**src/rtl/video_timing_pattern_gen.sv**
```systemverilog
// video_timing_pattern_gen: raster timing generator with a built-in test-pattern source.
// Produces registered RGB/hsync/vsync/DE plus pixel coordinates and frame/line strobes.
// Default parameters give 720p60.
// Optional feature: define VTG_BORDER_EN to paint a one-pixel red border around the active area.
module video_timing_pattern_gen #(
    parameter int H_ACTIVE = 1280,
    parameter int H_FP     = 110,
    parameter int H_SYNC   = 40,
    parameter int H_BP     = 220,
    parameter int V_ACTIVE = 720,
    parameter int V_FP     = 5,
    parameter int V_SYNC   = 5,
    parameter int V_BP     = 20,
    parameter bit HS_POL   = 1'b1,
    parameter bit VS_POL   = 1'b1,
    parameter int CW       = 12
) (
    input  logic          clk,
    input  logic          rst,
    input  logic [1:0]    pattern_sel,
    input  logic [23:0]   solid_rgb,
    output logic [7:0]    rgb_r,
    output logic [7:0]    rgb_g,
    output logic [7:0]    rgb_b,
    output logic          rgb_hs,
    output logic          rgb_vs,
    output logic          rgb_de,
    output logic [CW-1:0] pix_x,
    output logic [CW-1:0] pix_y,
    output logic          frame_start,
    output logic          line_start
);

    localparam int H_TOTAL = H_ACTIVE + H_FP + H_SYNC + H_BP;
    localparam int V_TOTAL = V_ACTIVE + V_FP + V_SYNC + V_BP;

    localparam logic [CW-1:0] H_LAST   = CW'(H_TOTAL - 1);
    localparam logic [CW-1:0] V_LAST   = CW'(V_TOTAL - 1);
    localparam logic [CW-1:0] H_ACT    = CW'(H_ACTIVE);
    localparam logic [CW-1:0] V_ACT    = CW'(V_ACTIVE);
    localparam logic [CW-1:0] HS_BEG   = CW'(H_ACTIVE + H_FP);
    localparam logic [CW-1:0] HS_END   = CW'(H_ACTIVE + H_FP + H_SYNC);
    localparam logic [CW-1:0] VS_BEG   = CW'(V_ACTIVE + V_FP);
    localparam logic [CW-1:0] VS_END   = CW'(V_ACTIVE + V_FP + V_SYNC);
    // Last in-bar count of a colour bar; remainder pixels stay in bar 7.
    localparam logic [CW-1:0] BAR_LAST = CW'(H_ACTIVE / 8 - 1);
`ifdef VTG_BORDER_EN
    localparam logic [CW-1:0] X_LAST   = CW'(H_ACTIVE - 1);
    localparam logic [CW-1:0] Y_LAST   = CW'(V_ACTIVE - 1);
`endif

    logic [CW-1:0] h_cnt;
    logic [CW-1:0] v_cnt;
    logic [2:0]    bar_idx;
    logic [CW-1:0] bar_cnt;
    logic [1:0]    pat_q;
    logic [23:0]   solid_q;

    logic          frame_origin;
    logic          in_active;
    logic          in_hs;
    logic          in_vs;
    logic          line_origin;
    logic [1:0]    pat_cur;
    logic [23:0]   solid_cur;
    logic [23:0]   colour;

    // Raster counters: h wraps every line, v advances on the h wrap.
    always_ff @(posedge clk) begin
        if (rst) begin
            h_cnt <= '0;
            v_cnt <= '0;
        end else if (h_cnt == H_LAST) begin
            h_cnt <= '0;
            v_cnt <= (v_cnt == V_LAST) ? '0 : v_cnt + 1'b1;
        end else begin
            h_cnt <= h_cnt + 1'b1;
        end
    end

    // Incremental colour-bar tracker, restarted at the start of each line (no divider).
    always_ff @(posedge clk) begin
        if (rst || h_cnt == H_LAST) begin
            bar_idx <= '0;
            bar_cnt <= '0;
        end else if (bar_cnt == BAR_LAST) begin
            bar_cnt <= '0;
            if (bar_idx != 3'd7) begin
                bar_idx <= bar_idx + 1'b1;
            end
        end else begin
            bar_cnt <= bar_cnt + 1'b1;
        end
    end

    // Pattern selection is captured only at the frame origin so a frame never tears.
    always_ff @(posedge clk) begin
        if (rst) begin
            pat_q   <= 2'd0;
            solid_q <= 24'h000000;
        end else if (frame_origin) begin
            pat_q   <= pattern_sel;
            solid_q <= solid_rgb;
        end
    end

    // Region decode of the current counter state.
    always_comb begin
        frame_origin = (h_cnt == '0) && (v_cnt == '0);
        line_origin  = (h_cnt == '0) && (v_cnt < V_ACT);
        in_active    = (h_cnt < H_ACT) && (v_cnt < V_ACT);
        in_hs        = (h_cnt >= HS_BEG) && (h_cnt < HS_END);
        in_vs        = (v_cnt >= VS_BEG) && (v_cnt < VS_END);
        // The origin pixel already uses the freshly sampled selection.
        pat_cur      = frame_origin ? pattern_sel : pat_q;
        solid_cur    = frame_origin ? solid_rgb : solid_q;
    end

    // Pixel colour for the current counter state; blanked outside the active area.
    always_comb begin
        colour = 24'h000000;
        case (pat_cur)
            2'd0: colour = 24'hFFFFFF;
            // Bar order white..black maps to R=~idx[1], G=~idx[2], B=~idx[0].
            2'd1: colour = {{8{~bar_idx[1]}}, {8{~bar_idx[2]}}, {8{~bar_idx[0]}}};
            2'd2: colour = (h_cnt[5] ^ v_cnt[5]) ? 24'h000000 : 24'hFFFFFF;
            default: colour = solid_cur;
        endcase
`ifdef VTG_BORDER_EN
        if (h_cnt == '0 || h_cnt == X_LAST || v_cnt == '0 || v_cnt == Y_LAST) begin
            colour = 24'hFF0000;
        end
`endif
        if (!in_active) begin
            colour = 24'h000000;
        end
    end

    // Output register stage: everything describes the previous cycle's counter state.
    always_ff @(posedge clk) begin
        if (rst) begin
            {rgb_r, rgb_g, rgb_b} <= 24'h000000;
            rgb_hs      <= ~HS_POL;
            rgb_vs      <= ~VS_POL;
            rgb_de      <= 1'b0;
            pix_x       <= '0;
            pix_y       <= '0;
            frame_start <= 1'b0;
            line_start  <= 1'b0;
        end else begin
            {rgb_r, rgb_g, rgb_b} <= colour;
            rgb_hs      <= in_hs ? HS_POL : ~HS_POL;
            rgb_vs      <= in_vs ? VS_POL : ~VS_POL;
            rgb_de      <= in_active;
            pix_x       <= in_active ? h_cnt : '0;
            pix_y       <= in_active ? v_cnt : '0;
            frame_start <= frame_origin;
            line_start  <= line_origin;
        end
    end

endmodule

```
**config.mk**
```make
export PLATFORM = ihp-sg13g2
export DESIGN_NAME = video_timing_pattern_gen
export DESIGN_NICKNAME = d
export VERILOG_FILES = /design/src/rtl/video_timing_pattern_gen.sv
export SDC_FILE = /design/constraint.sdc
export NUM_CORES = 1
export LEC_CHECK = 0
export BUFFER_PORTS_ARGS = -buffer_cell sg13g2_buf_2
export CORE_ASPECT_RATIO = 0.6
export CORE_MARGIN = 22
export CORE_UTILIZATION = 32
export CTS_BUF_LIST = sg13g2_buf_16
export DETAILED_ROUTE_END_ITERATION = 7
export PLACE_DENSITY = 0.61
export SLEW_MARGIN = 20
export SYNTH_ARGS = -nofsm -noshare
export SYNTH_HDL_FRONTEND = slang
export SYNTH_SLANG_ARGS = --single-unit
```
**constraint.sdc**
```tcl
create_clock -name clk -period 2.15 [get_ports clk]
set_input_delay 0.43 -clock clk [delete_from_list [all_inputs] [get_ports clk]]
set_output_delay 0.43 -clock clk [all_outputs]
set_load 0.02 [all_outputs]
```
==> results of run 1 <==
-- cells in the mapped netlist (4+ instances only) --
| cell | count | area [µm²] |
|---|---|---|
| xor2_1 | 19 | 275.8 |
| and3_1 | 25 | 317.5 |
| xnor2_1 | 13 | 188.7 |
| nand2_1 | 113 | 820.1 |
| buf_8 | 19 | 448.2 |
| nor2_2 | 6 | 65.32 |
| inv_1 | 6 | 32.66 |
| buf_4 | 9 | 130.6 |
| dfrbpq_1 | 118 | 5781 |
| o21ai_1 | 5 | 45.36 |
| and2_1 | 28 | 254.0 |
| nand3_1 | 59 | 535.2 |
| buf_1 | 12 | 87.09 |
| buf_16 | 4 | 181.4 |
| nor2_1 | 46 | 333.8 |
| a21oi_1 | 40 | 362.9 |
| nand4_1 | 11 | 119.8 |
| nor3_1 | 10 | 90.72 |
| or2_1 | 4 | 36.29 |
-- sequential cells by signal, summed over array words and instances, names as in the netlist --
signal	flops
solid_q	24
bar_cnt	12
h_cnt	12
pix_x	12
pix_y	12
v_cnt	12
rgb_b	8
rgb_g	8
rgb_r	8
bar_idx	3
pat_q	2
frame_start	1
line_start	1
rgb_de	1
rgb_hs	1
rgb_vs	1
-- report_power, final --
part           total (mW)  internal, mW  switching (mW)
Clock                4.36          3.31            1.06
Sequential           3.12          3.09          0.0290
Combinational       0.326         0.113           0.213
Total                7.81          6.51            1.30
-- placed cells by master, fill, tap and decap left out --
cell	synthesis	final
nor2_1	46	46
xnor2_1	13	13
mux2_1	1	1
or4_2	2	2
and3_1	25	25
nor4_1	3	3
o21ai_1	5	5
nand4_1	11	11
a21o_1	2	2
nor4_2	1	1
tielo	1	3
nor2b_1	3	3
nand3_1	59	59
nor2_2	6	6
and4_1	3	3
nand2b_1	2	2
buf_1	12	42
buf_4	9	1
or2_2	2	2
or2_1	4	4
tiehi	1	118
a21oi_1	40	40
and4_2	1	1
inv_1	6	16
or4_1	2	2
a21oi_2	1	1
nand2_1	113	113
nor3_1	10	10
buf_2	3	82
and2_1	28	28
or3_1	3	3
buf_16	4	49
dfrbpq_1	118	118
xor2_1	19	19
-- through the flow --
step / cell area (µm²) / hold WS [ns] / std cells / worst slack [ns]
floorplan: 11390 / 0.2777 / 700 / 0.8568
global placement: 11540 / 0.2879 / 775 / 0.5135
detailed placement: 11540 / 0.2933 / 775 / 0.4836
CTS: 13820 / 0.2968 / 834 / 0.4684
global route: 13820 / 0.2986 / 834 / 0.3199
finish: 13820 / 0.2947 / 834 / 0.5038
-- worst register-to-register path, stage by stage (launching register included) --
cell	delay (ns)
dfrbpq_1	0.22
or4_1	0.25
or4_2	0.29
or2_1	0.22
buf_1	0.18
buf_1	0.17
nand3_1	0.07
and3_1	0.13
-- cells by family after synthesis --
logic type                after synthesis  synth area share, %
AOI/OAI and AO/OA                      48                4.256
xor gates and xnor gates               32                4.411
buffers and inverters                  56                9.028
DFF                                   118                54.89
muxes                                   1               0.1723
other                                   2               0.1378
and+or+nand+nor                       324                27.10
-- per-layer routing --
layer | vias up | routed length [µm] | GRT usage [%]
Metal4 | 0 | 192 | 0
Metal5 | - | 0 | 0
Metal3 | 37 | 9214 | 8.962
Metal2 | 1856 | 9661 | 11.59
Metal1 | 2409 | - | -
-- worst min path at each step --
stage	slack (ns)	from	cells after the start	to
floorplan	0.28	solid_q[0]	2	solid_q[0]
global placement	0.29	solid_q[22]	2	solid_q[22]
detailed placement	0.29	solid_q[19]	2	solid_q[19]
CTS	0.30	solid_rgb[12]	3	solid_q[12]
global route	0.30	solid_rgb[11]	3	solid_q[11]
finish	0.29	solid_q[18]	2	solid_q[18]
-- cell type report --
cell class / instances / area, µm² / share of cell area, %
clock buffer: 49 / 2223 / 16.09
clock inverter: 10 / 54.43 / 0.3940
inverter: 6 / 32.66 / 0.2364
multi-input combinational: 405 / 3785 / 27.39
sequential: 118 / 5781 / 41.84
tie: 121 / 878.2 / 6.356
timing repair buffer: 125 / 1063 / 7.695
==> flow_metrics.env, run 1 <==
export IMPL_worst_path_buf_inv=2
export IMPL_ys_warn_count=1
export IMPL_outcome="complete, but fails checks"
export IMPL_nets=854
export IMPL_drv_fanout=1
export IMPL_tap_cells=0
export IMPL_crit_fanout=8
export IMPL_period_minus_slack_ns=1.646
export IMPL_violations="max-fanout violations"
export IMPL_via_count=4302
export IMPL_htree_levels=5
export IMPL_hpwl_mm=14.27
export IMPL_drc_errors=0
export IMPL_synthFlopType="dfrbpq_1"
export IMPL_max_cap_violations=0
export IMPL_numClockSinks=118
export IMPL_r2r_end="rgb_g[0]"
export IMPL_nFillCells=1899
export IMPL_ys_ff_latch=118
export IMPL_fp_dieW_um=278.2
export IMPL_rows=36
export IMPL_crit_slowest_cell="or4_2"
export IMPL_cts_buffer_depth=3
export IMPL_crit_required_ns=2.31
export IMPL_postCtsSetupBuffers=0
export IMPL_clk_latency_ns=0.29
export IMPL_path_clk_slew_ns=0.02
export IMPL_cp_top_family="simple AND/OR/NAND/NOR gates"
export IMPL_hold_viol=0
export IMPL_io_buffers=80
export IMPL_crit_end="rgb_g[0]"
export IMPL_final_core_util_pct=43.43
export IMPL_p_leak_nw=1221
export IMPL_crit_start="h_cnt[1]"
export IMPL_max_freq_mhz=607.5
export IMPL_hold_path_class="flip-flop to flip-flop"
export IMPL_grt_pass1_vias=4625
export IMPL_setup_violations_final=0
export IMPL_cts_resized=0
export IMPL_totalPowerFinal_mw=7.807
export IMPL_core_area_um2=31810
export IMPL_synthCells=581
export IMPL_cts_hold_buf=0
export IMPL_slowest_delay_ns=0.29
export IMPL_reg2regPathDepth=7
export IMPL_ant_nets=0
export IMPL_regToRegSetupSlack_ns=0.50
export IMPL_grt_pass1_wl_mm=29.96
export IMPL_r2r_start="h_cnt[1]"
export IMPL_final_layout_size_suffix_gt1_share_pct=17.39
export IMPL_fin_tns_setup_ns=0
export IMPL_first_pass_iters=4
export IMPL_die_area_um2=51330
export IMPL_crit_path_cell_trace="or4_1 -> or4_2 -> or2_1 -> buf_1 -> buf_1 -> nand3_1 -> and3_1"
export IMPL_start_util_pct=33.11
export IMPL_track_usage_pct=5.070
export IMPL_relSlewSlack_pct=85.25
export IMPL_grt_max_degree=17
export IMPL_grt_overflow=0
export IMPL_syn_avg_cell_area_um2=18.13
export IMPL_worst_slew_pin_slew_ns=0.3699
export IMPL_antenna_found_initial=0
export IMPL_drv_slew=0
export IMPL_synth_seq_area_share_pct=54.89
export IMPL_endpoint_kind="flip-flop"
export IMPL_crit_cells=7
export IMPL_cts_tree="done"
export IMPL_cp_data_arrival_time_ns=1.81
export IMPL_rsz0062_at_grt="false"
export IMPL_place_congestion=0.5004
export IMPL_critPathLaunchType="flip-flop"
export IMPL_p_per_area_nw_per_um2=565.0
export IMPL_syn_area_um2=10530
export IMPL_insertedDiodeCount=0
export IMPL_syn_to_final_growth_pct=31.20
export IMPL_wl_mm=19.07
export IMPL_cts_buffers_inserted=49
export IMPL_drt_iter0_drc=180
export IMPL_cts_root_buf="buf_16"
export IMPL_crit_top_cell="buf_1"
export IMPL_via_per_inst=5.158
export IMPL_finalCritPeriodShare_pct=76.57
export IMPL_criticalPathCategory="flip-flop to flip-flop"
export IMPL_io_pin_count=81
export IMPL_post_drt_wl_per_cell_um=22.86
export IMPL_ys_types=36
export IMPL_die_h_um=184.5
export IMPL_peakVddDrop_uv=11710
export IMPL_finClkSkew_ns=0.01615
Power figures use the tool's default switching activity.
==> run 2: changes to the inputs <==
--- a/config.mk
+++ b/config.mk
@@ -11,7 +11,7 @@
 export CORE_UTILIZATION = 32
 export CTS_BUF_LIST = sg13g2_buf_16
 export DETAILED_ROUTE_END_ITERATION = 7
-export PLACE_DENSITY = 0.61
+export PLACE_DENSITY = 0.63
 export SLEW_MARGIN = 20
 export SYNTH_ARGS = -nofsm -noshare
 export SYNTH_HDL_FRONTEND = slang
==> constraint.sdc (replaced) <==
create_clock -name clk -period 1.5 [get_ports clk]
set_input_delay 0.3 -clock clk [delete_from_list [all_inputs] [get_ports clk]]
set_output_delay 0.3 -clock clk [all_outputs]
set_load 0.02 [all_outputs]
==> flow_metrics.env, run 2 (synthesis results as in run 1) <==
export IMPL_cts_tree="done"
export IMPL_via_per_inst=5.119
export IMPL_io_buffers=80
export IMPL_worst_hold_slack_ns=0.2007
export IMPL_die_h_um=184.5
export IMPL_die_area_um2=51330
export IMPL_drv_fanout=1
export IMPL_metal3_usage_pct=9.107
export IMPL_criticalPathCategory="flip-flop to flip-flop"
export IMPL_min_delay_path_depth=3
export IMPL_hold_path_class="input pin to flip-flop"
export IMPL_p_leak_nw=1206
export IMPL_worst_slew_pin_slew_ns=0.3197
export IMPL_cts_buffers_inserted=49
export IMPL_critPathLaunchType="flip-flop"
export IMPL_peakVddDrop_uv=18650
export IMPL_hold_start="solid_rgb[1]"
export IMPL_finalCritPeriodShare_pct=92.33
export IMPL_htree_levels=5
export IMPL_endpoint_kind="flip-flop"
export IMPL_crit_fanout=8
export IMPL_reg2regPathDepth=7
export IMPL_nFillCells=1884
export IMPL_numClockSinks=118
export IMPL_regToRegSetupSlack_ns=0.12
export IMPL_combPwrFrac_pct=4.8
export IMPL_syn_to_final_growth_pct=34.63
export IMPL_first_pass_iters=4
export IMPL_relSlewSlack_pct=87.25
export IMPL_start_util_pct=33.11
export IMPL_ant_nets=0
export IMPL_antenna_found_initial=0
export IMPL_clk_latency_ns=0.28
export IMPL_max_cap_violations=0
export IMPL_hold_viol=0
export IMPL_period_minus_slack_ns=1.385
export IMPL_fin_tns_setup_ns=0
export IMPL_final_cells=863
export IMPL_place_congestion=0.4980
export IMPL_setup_violations_final=0
export IMPL_p_switching_mw=1.852
export IMPL_io_pin_count=81
export IMPL_cts_hold_buf=0
export IMPL_drc_errors=0
export IMPL_grt_pass1_wl_mm=30.13
export IMPL_drt_iter0_drc=166
export IMPL_rows=36
export IMPL_post_drt_wl_per_cell_um=22.37
export IMPL_largest_reg_flops=24
export IMPL_final_layout_size_suffix_gt1_share_pct=19.12
export IMPL_r2r_end="rgb_r[1]"
export IMPL_crit_top_cell="buf_2"
export IMPL_tap_cells=0
export IMPL_drv_slew=0
export IMPL_max_freq_mhz=722.1
export IMPL_crit_slowest_cell="or4_2"
export IMPL_p_int_mw=9.386
export IMPL_clock_power_share_pct=55.5
export IMPL_fp_dieW_um=278.2
export IMPL_track_usage_pct=5.055
export IMPL_crit_start="h_cnt[11]"
export IMPL_outcome="complete, but fails checks"
export IMPL_path_clk_slew_ns=0.02
export IMPL_final_cell_mix="118 x dfrbpq_1, 118 x tiehi, 113 x nand2_1"
export IMPL_r2r_start="h_cnt[11]"
export IMPL_worstHoldEndpoint="solid_q[1]"
export IMPL_nets=883
export IMPL_grt_overflow=0
export IMPL_crit_path_cell_trace="or4_1 -> or4_2 -> or2_1 -> buf_2 -> buf_2 -> nand3_1 -> and3_1"
export IMPL_insertedDiodeCount=0
export IMPL_busiest_layer="Metal2"
export IMPL_totalPowerFinal_mw=11.24
export IMPL_slowest_delay_ns=0.28
export IMPL_metal4_usage_pct=0
export IMPL_cts_root_buf="buf_16"
export IMPL_regMostFlops="solid_q"
export IMPL_rsz0062_at_grt="false"
export IMPL_cp_data_arrival_time_ns=1.55
export IMPL_hpwl_mm=14.58
export IMPL_violations="max-fanout violations"
export IMPL_place_inst=803
export IMPL_finClkSkew_ns=0.005918
export IMPL_power_frac_seq_pct=39.7
export IMPL_via_count=4418
export IMPL_p_per_area_nw_per_um2=792.7
export IMPL_grt_pass1_vias=4759
export IMPL_core_area_um2=31810
export IMPL_wl_mm=19.30
export IMPL_crit_required_ns=1.66
export IMPL_grt_max_degree=17
export IMPL_sw_frac_of_total_pct=16.47
export IMPL_cts_buffer_depth=3
export IMPL_grtUsagemetal2_pct=11.33
[run 2: metrics by stage]
step	cell area [µm²]	setup slack [ns]	utilization (%)
5_1_grt	14180	0.03936	44.57
2_1_floorplan	11390	0.2068	-
3_5_place_dp	11880	0.1064	37.36
3_3_place_gp	11880	0.1110	37.36
6_report	14180	0.1151	44.57
4_1_cts	14160	0.1074	44.52
[run 2: per-layer routing]
| metal | routed length [µm] | share of wire [%] |
|---|---|---|
| Metal2 | 9722 | 50 |
| Metal3 | 9373 | 49 |
| Metal4 | 208 | 1.1 |
| Metal5 | 0 | 0 |
[run 2: cell type report]
type	count	area, µm²	share of cell area (%)
multi-input cells	405	3792	26.75
clock buffers	49	2223	15.68
inverters	6	32.66	0.2304
tie cells	121	878.2	6.194
flip-flops and latches	118	5781	40.77
clock inverters	10	54.43	0.3839
repair buffers	154	1417	9.995
[run 2: critical path: cells and delay by family (launching register included)]
family	cells	cell delay, ns
simple gates	5	0.83
buf+inv	2	0.25
flops	1	0.19
[run 2: worst max-delay path by stage]
stage,to,slack [ns],depth (start not counted)
after floorplan,rgb_b[6],0.21,8
after global placement,v_cnt[3],0.11,6
after detailed placement,rgb_r[4],0.11,8
after CTS,v_cnt[3],0.11,6
after global routing,v_cnt[10],0.04,7
final,rgb_r[1],0.12,7
[run 2: repair_timing]
action,4_1_cts,5_1_grt
setup endpoints to repair,0,4
gates resized for setup,0,1
setup buffers,0,1
[run 2: power groups by stage]
stage | clock (mW) | sequential [mW] | combinational (mW)
2_1_floorplan | 0 | 4.52 | 0.399
3_3_place_gp | 0 | 4.49 | 0.534
3_5_place_dp | 0 | 4.49 | 0.537
4_1_cts | 6.31 | 4.46 | 0.541
5_1_grt | 6.47 | 4.47 | 0.599
6_report | 6.24 | 4.46 | 0.536
==> run 3: changes to the inputs <==
--- a/config.mk
+++ b/config.mk
@@ -11,7 +11,8 @@
 export CORE_UTILIZATION = 32
 export CTS_BUF_LIST = sg13g2_buf_16
 export DETAILED_ROUTE_END_ITERATION = 7
-export PLACE_DENSITY = 0.63
+export GPL_TIMING_DRIVEN = 0
+export PLACE_DENSITY = 0.52
 export SLEW_MARGIN = 20
 export SYNTH_ARGS = -nofsm -noshare
 export SYNTH_HDL_FRONTEND = slang
==> flow_metrics.env, run 3 (synthesis results as in run 1) <==
export IMPL_die_area_um2=51330
export IMPL_fp_dieW_um=278.2
export IMPL_via_count=4494
export IMPL_max_cap_violations=0
export IMPL_final_layout_size_suffix_gt1_share_pct=23.44
export IMPL_final_common_cell="tiehi"
export IMPL_numClockSinks=118
export IMPL_finalCritPeriodShare_pct=96.97
export IMPL_cp_data_arrival_time_ns=1.61
export IMPL_final_cell_mix="118 x tiehi, 114 x dfrbpq_1, 109 x nand2_1"
export IMPL_path_clk_slew_ns=0.02
export IMPL_violations="max-fanout violations"
export IMPL_die_h_um=184.5
export IMPL_track_usage_pct=5.876
export IMPL_worst_slew_pin_slew_ns=0.4029
export IMPL_place_inst=808
export IMPL_wl_mm=22.41
export IMPL_finClkSkew_ns=0.006327
export IMPL_p_per_area_nw_per_um2=770.4
export IMPL_p_leak_nw=1170
export IMPL_tap_cells=0
export IMPL_criticalPathCategory="flip-flop to flip-flop"
export IMPL_first_pass_iters=4
export IMPL_drv_fanout=1
export IMPL_worstHoldEndpoint="solid_q[10]"
export IMPL_grt_pass1_vias=4810
export IMPL_peakVddDrop_uv=9614
export IMPL_grt_pass1_wl_mm=33.99
export IMPL_rsz0062_at_grt="true"
export IMPL_via_per_inst=5.113
export IMPL_drv_slew=0
export IMPL_place_congestion=0.4890
export IMPL_rows=36
export IMPL_outcome="complete, but fails checks"
export IMPL_hold_start="solid_rgb[10]"
export IMPL_cts_root_buf="buf_16"
export IMPL_grt_max_degree=17
export IMPL_crit_fanout=6
export IMPL_final_cells=879
export IMPL_post_drt_wl_per_cell_um=25.50
export IMPL_io_pin_count=81
export IMPL_regMostFlops="solid_q"
export IMPL_hpwl_mm=17.05
export IMPL_syn_to_final_growth_pct=42.18
export IMPL_r2r_end="rgb_r[6]"
export IMPL_period_minus_slack_ns=1.455
export IMPL_clk_latency_ns=0.29
export IMPL_start_util_pct=33.11
export IMPL_drc_errors=0
export IMPL_insertedDiodeCount=0
export IMPL_fin_tns_setup_ns=0
export IMPL_largest_reg_flops=24
export IMPL_cts_buffers_inserted=49
export IMPL_regToRegSetupSlack_ns=0.05
export IMPL_ant_nets=0
export IMPL_core_area_um2=31810
export IMPL_reg2regPathDepth=9
export IMPL_min_delay_path_depth=3
export IMPL_r2r_start="h_cnt[4]"
export IMPL_hold_path_class="input pin to flip-flop"
export IMPL_crit_required_ns=1.66
export IMPL_relSlewSlack_pct=83.93
export IMPL_drt_iter0_drc=161
export IMPL_htree_levels=5
export IMPL_endpoint_kind="flip-flop"
export IMPL_cts_buffer_depth=3
export IMPL_grt_overflow=0
export IMPL_io_buffers=79
export IMPL_nets=899
export IMPL_critPathLaunchType="flip-flop"
export IMPL_antenna_found_initial=0
export IMPL_max_freq_mhz=687.5
export IMPL_hold_viol=0
export IMPL_setup_violations_final=0
export IMPL_cts_tree="done"
run 3: through the flow:
stage | hold WS [ns] | instance area [µm²] | setup slack, ns | util [%] | power, mW
after global placement | 0.2866 | 12110 | 0.04930 | 38.07 | 5.113
after CTS | 0.1567 | 14820 | 0.0002569 | 46.58 | 11.54
after global routing | 0.1763 | 14970 | -0.02565 | 47.07 | 11.84
after floorplan | 0.2777 | 11390 | 0.2068 | - | 4.922
after detailed placement | 0.2913 | 12320 | -0.3276 | 38.73 | 5.166
final | 0.1944 | 14970 | 0.04547 | 47.07 | 11.53
run 3: worst max-delay path: stages, from the launching register on:
cell and delay, ns:
dfrbpq_2 0.18, buf_8 0.08, or4_2 0.22, or4_2 0.26
or2_1 0.14, buf_8 0.11, buf_16 0.08, buf_16 0.07
nand3_1 0.04, and3_1 0.14
run 3: final cells by class:
type,instances,area [µm²]
flip-flops and latches,118,5788
fillers,1872,16840
tie cells,121,878.2
plain buffers,47,881.8
repair buffers,123,1303
clock inverters,10,54.43
inverters,6,32.66
multi-input cells,405,3812
clock buffers,49,2223
run 3: layer usage:
metal   global-route usage [%]  wire length [µm]  vias up
Metal5                 0.06692                72        -
Metal2                   12.86             11210     1945
Metal3                   10.74             10940       56
Metal1                       -                 -     2491
Metal4                 0.03413               185        2
run 3: worst max-delay path by stage:
stage	start	end	slack, ns
after floorplan	h_cnt[1]	rgb_b[6]	0.21
after global routing	h_cnt[4]	rgb_r[4]	-0.03
after detailed placement	v_cnt[4]	rgb_g[1]	-0.33
after global placement	v_cnt[4]	rgb_g[1]	0.05
final	h_cnt[4]	rgb_r[6]	0.05
after CTS	h_cnt[0]	rgb_r[4]	0.0003
run 3: timing repair:
item                       CTS  global route
setup buffers                6            10
gates resized for setup     34            23
setup endpoints to repair   80            58
pin swaps                   10            16
hold buffers                 0             0
run 3: report_power, final:
group          switching [mW]  total [mW]  internal [mW]
Combinational           0.398       0.793          0.396
Sequential             0.0405        4.47           4.43
Clock                    1.53        6.27           4.74
